==> config.mk <==
export PLATFORM = asap7
export DESIGN_NAME = hazard_ctrl
export DESIGN_NICKNAME = d
export VERILOG_FILES = /design/src/rtl/hazard_ctrl.sv
export SDC_FILE = /design/constraint.sdc
export NUM_CORES = 1
export LEC_CHECK = 0
export BUFFER_PORTS_ARGS = -buffer_cell BUFx2_ASAP7_75t_R
export CAP_MARGIN = 20
export CORE_UTILIZATION = 35
export CORNER = TC
export CTS_BUF_LIST = BUFx2_ASAP7_75t_R
export DETAILED_ROUTE_END_ITERATION = 8
export GPL_TIMING_DRIVEN = 1
export SKIP_CTS_REPAIR_TIMING = 1
export SYNTH_ARGS = -nofsm -noshare
export SYNTH_HDL_FRONTEND = slang
export SYNTH_SLANG_ARGS = --single-unit
==> constraint.sdc <==
# times in ps, capacitances in fF
create_clock -name clk -period 840 [get_ports clk]
set_input_delay 126 -clock clk [delete_from_list [all_inputs] [get_ports clk]]
set_output_delay 126 -clock clk [all_outputs]
set_load 5 [all_outputs]
==> src/rtl/hazard_ctrl.sv <==
// Pipeline hazard controller for the 5-stage MIPS core.
// Resolves load-use and HI/LO hazards by stalling IF/ID, flushes IF/ID on
// taken branches/jumps, tracks mult/div occupancy and counts stall cycles.
module hazard_ctrl #(
    parameter int MD_LATENCY   = 8,   // cycles HI/LO stay busy after mult/div issues (1..255)
    parameter int FLUSH_CYCLES = 1    // flush cycles per taken branch/jump (1..15)
) (
    input  logic        clk,
    input  logic        reset,        // asynchronous, active-low
    input  logic [5:0]  opCode_ID,
    input  logic [5:0]  funct_ID,
    input  logic [4:0]  rs_ID,
    input  logic [4:0]  rt_ID,
    input  logic        memRead_EX,
    input  logic [4:0]  rt_EX,
    input  logic        pcSrc,
    output logic        pcWrite,
    output logic        ifIdWrite,
    output logic        ifIdFlush,
    output logic        hazard,
    output logic        mdBusy,
    output logic [1:0]  state,
    output logic [15:0] stallCycles
);

    typedef enum logic [1:0] {
        ST_RUN   = 2'b00,
        ST_STALL = 2'b01,
        ST_FLUSH = 2'b10
    } state_t;

    // What the pipeline is told to do this cycle.
    typedef enum logic [1:0] {
        CL_RUN,
        CL_STALL,
        CL_FLUSH
    } out_class_t;

    localparam logic [7:0] MD_LOAD    = 8'(MD_LATENCY);
    localparam logic [3:0] FLUSH_LOAD = 4'(FLUSH_CYCLES - 1);
    localparam state_t     FLUSH_NEXT = (FLUSH_CYCLES > 1) ? ST_FLUSH : ST_RUN;

    state_t     r_state;
    state_t     w_state_nxt;
    out_class_t w_class;
    logic [3:0] r_flush_cnt;
    logic [3:0] w_flush_nxt;
    logic [7:0] r_md_cnt;
    logic [15:0] r_stall_cycles;

    logic w_md_op;
    logic w_hilo_rd;
    logic w_load_use;
    logic w_md_busy;
    logic w_md_haz;

    // Instruction decode for the hazard rules.
    assign w_md_op    = (opCode_ID == 6'd0) &&
                        (funct_ID inside {6'h18, 6'h19, 6'h1A, 6'h1B});
    assign w_hilo_rd  = (opCode_ID == 6'd0) &&
                        (funct_ID inside {6'h10, 6'h12});
    // A load into $0 never produces a value anyone waits for.
    assign w_load_use = memRead_EX && (rt_EX != 5'd0) &&
                        ((rt_EX == rs_ID) || (rt_EX == rt_ID));
    assign w_md_busy  = (r_md_cnt != 8'd0);
    assign w_md_haz   = w_md_busy && (w_md_op || w_hilo_rd);

    // State register: FSM state and the remaining-flush counter.
    // NOTE: sequential state is written with <= so every register samples
    // pre-edge values regardless of block ordering.
    always_ff @(posedge clk or negedge reset) begin
        if (!reset) begin
            r_state     <= ST_RUN;
            r_flush_cnt <= 4'd0;
        end else begin
            r_state     <= w_state_nxt;
            r_flush_cnt <= w_flush_nxt;
        end
    end

    // Next-state logic: priority pcSrc > flush in progress > load-use > mult/div > run.
    // NOTE: every signal gets a default first so no path leaves it unassigned
    // (which would infer a latch).
    always_comb begin
        w_class     = CL_RUN;
        w_state_nxt = ST_RUN;
        w_flush_nxt = r_flush_cnt;
        if (pcSrc) begin
            // A taken branch overrides any pending stall.
            w_class     = CL_FLUSH;
            w_flush_nxt = FLUSH_LOAD;
            w_state_nxt = FLUSH_NEXT;
        end else if ((r_state == ST_FLUSH) && (r_flush_cnt != 4'd0)) begin
            w_class     = CL_FLUSH;
            w_flush_nxt = r_flush_cnt - 4'd1;
            w_state_nxt = (r_flush_cnt == 4'd1) ? ST_RUN : ST_FLUSH;
        end else if (w_load_use || w_md_haz) begin
            w_class     = CL_STALL;
            w_state_nxt = ST_STALL;
        end
    end

    // Output decode from the cycle's class; reset forces a safe hold+flush.
    always_comb begin
        pcWrite   = 1'b1;
        ifIdWrite = 1'b1;
        hazard    = 1'b0;
        ifIdFlush = 1'b0;
        mdBusy    = w_md_busy;
        if (!reset) begin
            pcWrite   = 1'b0;
            ifIdWrite = 1'b0;
            hazard    = 1'b1;
            ifIdFlush = 1'b1;
            mdBusy    = 1'b0;
        end else begin
            case (w_class)
                CL_STALL: begin
                    pcWrite   = 1'b0;
                    ifIdWrite = 1'b0;
                    hazard    = 1'b1;
                end
                CL_FLUSH: begin
                    hazard    = 1'b1;
                    ifIdFlush = 1'b1;
                end
                default: ;
            endcase
        end
    end

    assign state       = r_state;
    assign stallCycles = r_stall_cycles;

    // Mult/div occupancy: reload when a mult/div actually leaves ID, else count down.
    always_ff @(posedge clk or negedge reset) begin
        if (!reset) begin
            r_md_cnt <= 8'd0;
        end else if (w_md_op && (w_class == CL_RUN)) begin
            r_md_cnt <= MD_LOAD;
        end else if (r_md_cnt != 8'd0) begin
            r_md_cnt <= r_md_cnt - 8'd1;
        end
    end

    // Saturating count of cycles in which the PC was held.
    always_ff @(posedge clk or negedge reset) begin
        if (!reset) begin
            r_stall_cycles <= 16'd0;
        end else if ((w_class == CL_STALL) && (r_stall_cycles != 16'hFFFF)) begin
            r_stall_cycles <= r_stall_cycles + 16'd1;
        end
    end

endmodule
==> impl_metrics.sql <==
INSERT INTO impl_metrics (metric_group, metric, value, unit) VALUES
('route', 'drt_first_iter_violations', '51', ''),
('clocking', 'tritoncts', 'built', ''),
('clocking', 'number_of_buffers_created_by_cts', '5', ''),
('critical_path', 'critical_path.reg2reg.startpoint', 'stallCycles[1]', ''),
('timing', 'setup_total_negative_slack', '0', 'ps'),
('critical_path', 'critical_path_arrival', '424', 'ps'),
('timing', 'worst_pin_slew', '147', 'ps'),
('finish', 'insertedDiodeCount', '0', ''),
('critical_path', 'end_kind', 'output pin', ''),
('outcome', 'run_status', 'finished, final reports clean', ''),
('floorplan', 'dieArea', '123', 'sq um'),
('floorplan', 'core_area', '80.4', 'sq um'),
('timing', 'finalClockSkew', '4.60', 'ps'),
('synth', 'fraction_of_synthesis_flops_using_an_asynchronous_set_or_reset_pin', '1.00', ''),
('clocking', 'cts-root-buf', 'BUFx2', ''),
('synth', 'ys_types', '30', ''),
('critical_path', 'worst_r2r_endpoint', 'stallCycles[8]', ''),
('synth', 'synth_cells', '199', ''),
('critical_path', 'setup.worst_path.class', 'input pin to output pin', ''),
('route', 'detail-route-antenna-nets', '0', ''),
('power_and_ir_drop', 'powerDensity', '4530', 'nW/um^2'),
('clocking', 'cts_htree_levels', '2', ''),
('synth', 'dominant_combinational_cell_family_by_area_after_synthesis', 'simple AND/OR/NAND/NOR gates', ''),
('finish', 'syn2layout_area_growth', '23.6', '%'),
('critical_path', 'cp_cell_sequence', 'BUFx2 -> XOR2x2 -> OR5x1 -> AOI211x1 -> NOR2x1 -> OA21x2 -> BUFx2', ''),
('global_routing', 'track_usage', '0.0552', ''),
('synth', 'ys.flop_type', 'DFFASRHQNx1', ''),
('min_path', 'worst_hold_path_type', 'flop to flop', ''),
('timing', 'setup-violations-final', '0', ''),
('power_and_ir_drop', 'max-vdd-ir-drop', '1.28', 'mV'),
('global_routing', 'first_global_vias', '1945', ''),
('synth', 'synth_top_cell_area_share', '0.393', ''),
('critical_path', 'cpLargestDelayFamily', 'simple AND/OR/NAND/NOR gates', ''),
('synth', 'compound_cell_area_share_of_the_yosys_netlist', '0.147', ''),
('power_and_ir_drop', 'netSwitchingFraction', '0.415', ''),
('finish', 'fin_nets', '311', ''),
('timing', 'layout_worst_path_cycle_share', '0.655', ''),
('critical_path', 'rr_worst_depth', '5', ''),
('floorplan', 'die_h', '11.1', 'microns'),
('clocking', 'clk_pin_slew_worst_paths', '30', 'ps'),
('critical_path', 'cp.required', '714', 'ps'),
('synth', 'yosys-top-cells-area', 'DFFASRHQNx1, XOR2x2, XNOR2x1, INVx1, OA211x2', ''),
('finish', 'layout-drive-gt1-share', '0.411', ''),
('global_routing', 'grt_max_degree', '34', ''),
('placed_design', 'routabilityCongestion', '0.513', ''),
('critical_path', 'timing.critical_path.mode_cell', 'BUFx2', ''),
('synth', 'synth_simple_gate_area_share', '0.230', ''),
('power_and_ir_drop', 'power.share.clock', '0.133', ''),
('timing', 'max_freq', '1820', 'MHz'),
('clocking', 'cts.sink_count', '30', ''),
('floorplan', 'initial_core_util', '0.360', ''),
('power_and_ir_drop', 'power.sequential.fraction', '0.415', ''),
('critical_path', 'crit_path_start', 'rt_EX[4]', ''),
('floorplan', 'ioPinCount', '54', ''),
('critical_path', 'timing.critical_path.slowest_stage_cell', 'AOI211x1', ''),
('critical_path', 'slowest_delay', '69', 'ps'),
('min_path', 'startpoint_of_the_tightest_hold_check_path', 'r_flush_cnt[3]', ''),
('timing', 'grt_setup_unrepaired', 'no', ''),
('synth', 'synth-seq-area-share', '0.393', ''),
('route', 'route.detailed.wl_per_inst', '1.56', 'microns'),
('power_and_ir_drop', 'internal_power', '0.0000948', 'W'),
('timing', 'finalHoldViolations', '0', ''),
('synth', 'synth-xor-area-share', '0.160', ''),
('global_routing', 'grt_overflow_total', '0', ''),
('route', 'drc', '0', ''),
('synth', 'synth-adder-area-share', '0', ''),
('route', 'routed_wl', '540', 'microns'),
('route', 'viasPerCell', '6.12', ''),
('route', 'detail_route.first_pass.iterations', '2', ''),
('critical_path', 'start_kind', 'input pin', ''),
('power_and_ir_drop', 'pwr-share-comb', '0.451', '');
## power by group through the flow
stage | logic (W) | clock network, W | registers, W
floorplan | 0.0000646 | 0 | 0.0000643
global placement | 0.0000730 | 0 | 0.0000687
detailed placement | 0.0000734 | 0 | 0.0000690
CTS | 0.0000736 | 0.0000222 | 0.0000677
global route | 0.0000766 | 0.0000237 | 0.0000687
finish | 0.0000731 | 0.0000216 | 0.0000673
## through the flow
stage / cells / util / area, sq um / worst slack, ps / power [W]
global route: 346 / 0.445 / 35.8 / 275 / 0.000169
finish: 346 / 0.445 / 35.8 / 290 / 0.000162
CTS: 346 / 0.445 / 35.8 / 290 / 0.000163
detailed placement: 339 / 0.439 / 35.3 / 291 / 0.000142
global placement: 339 / 0.439 / 35.3 / 290 / 0.000142
floorplan: 228 / - / 30.2 / 346 / 0.000129
## cell families after synthesis
group | Yosys count
xor gates and xnor gates | 28
and+or+nand+nor | 69
AOI/OAI and AO/OA | 33
other | 1
buffers and inverters | 38
DFF | 30
## cell type report
type	count	area [sq um]
multi-input cells	130	15.5
well taps	66	1.92
tie cells	30	1.31
clock buffers	5	0.365
inverters	31	1.36
repair buffers	52	3.79
flip-flops and latches	30	11.4
fillers	440	44.6
clock inverters	2	0.131
## metal layers
layer  wire length [microns]  vias up  global-route usage
M7                         0        -                   0
M6                         0        0                   0
M5                        41        0              0.0372
M4                        41       42              0.0181
M3                       255      122               0.106
M2                       202     1145               0.110
M1                         -      807                   -
## flip-flops by register name, indices dropped and copies added, names as in the netlist
name	cells
r_flush_cnt	4
state	2
r_md_cnt	8
stallCycles	16
## worst min path at each step
stage	cells past startpoint	end	slack, ps
2_1_floorplan	1	r_flush_cnt[3]	53
3_3_place_gp	1	r_flush_cnt[3]	57
3_5_place_dp	1	r_flush_cnt[3]	58
4_1_cts	1	r_flush_cnt[3]	56
5_1_grt	1	r_flush_cnt[3]	59
6_report	1	r_flush_cnt[3]	55
## placed cells by master, fill, tap and decap left out, types with 7 or more instances in the layout
| master | count |
|---|---|
| AND2x2 | 10 |
| BUFx2 | 57 |
| DFFASRHQNx1 | 30 |
| INVx1 | 31 |
| NAND2x1 | 7 |
| NOR2x1 | 9 |
| OA211x2 | 11 |
| OR3x1 | 9 |
| OR4x1 | 7 |
| OR5x1 | 7 |
| TIEHIx1 | 30 |
| XNOR2x1 | 9 |
| XNOR2x2 | 8 |
| XOR2x2 | 11 |
(Power assumes the default switching activity.)
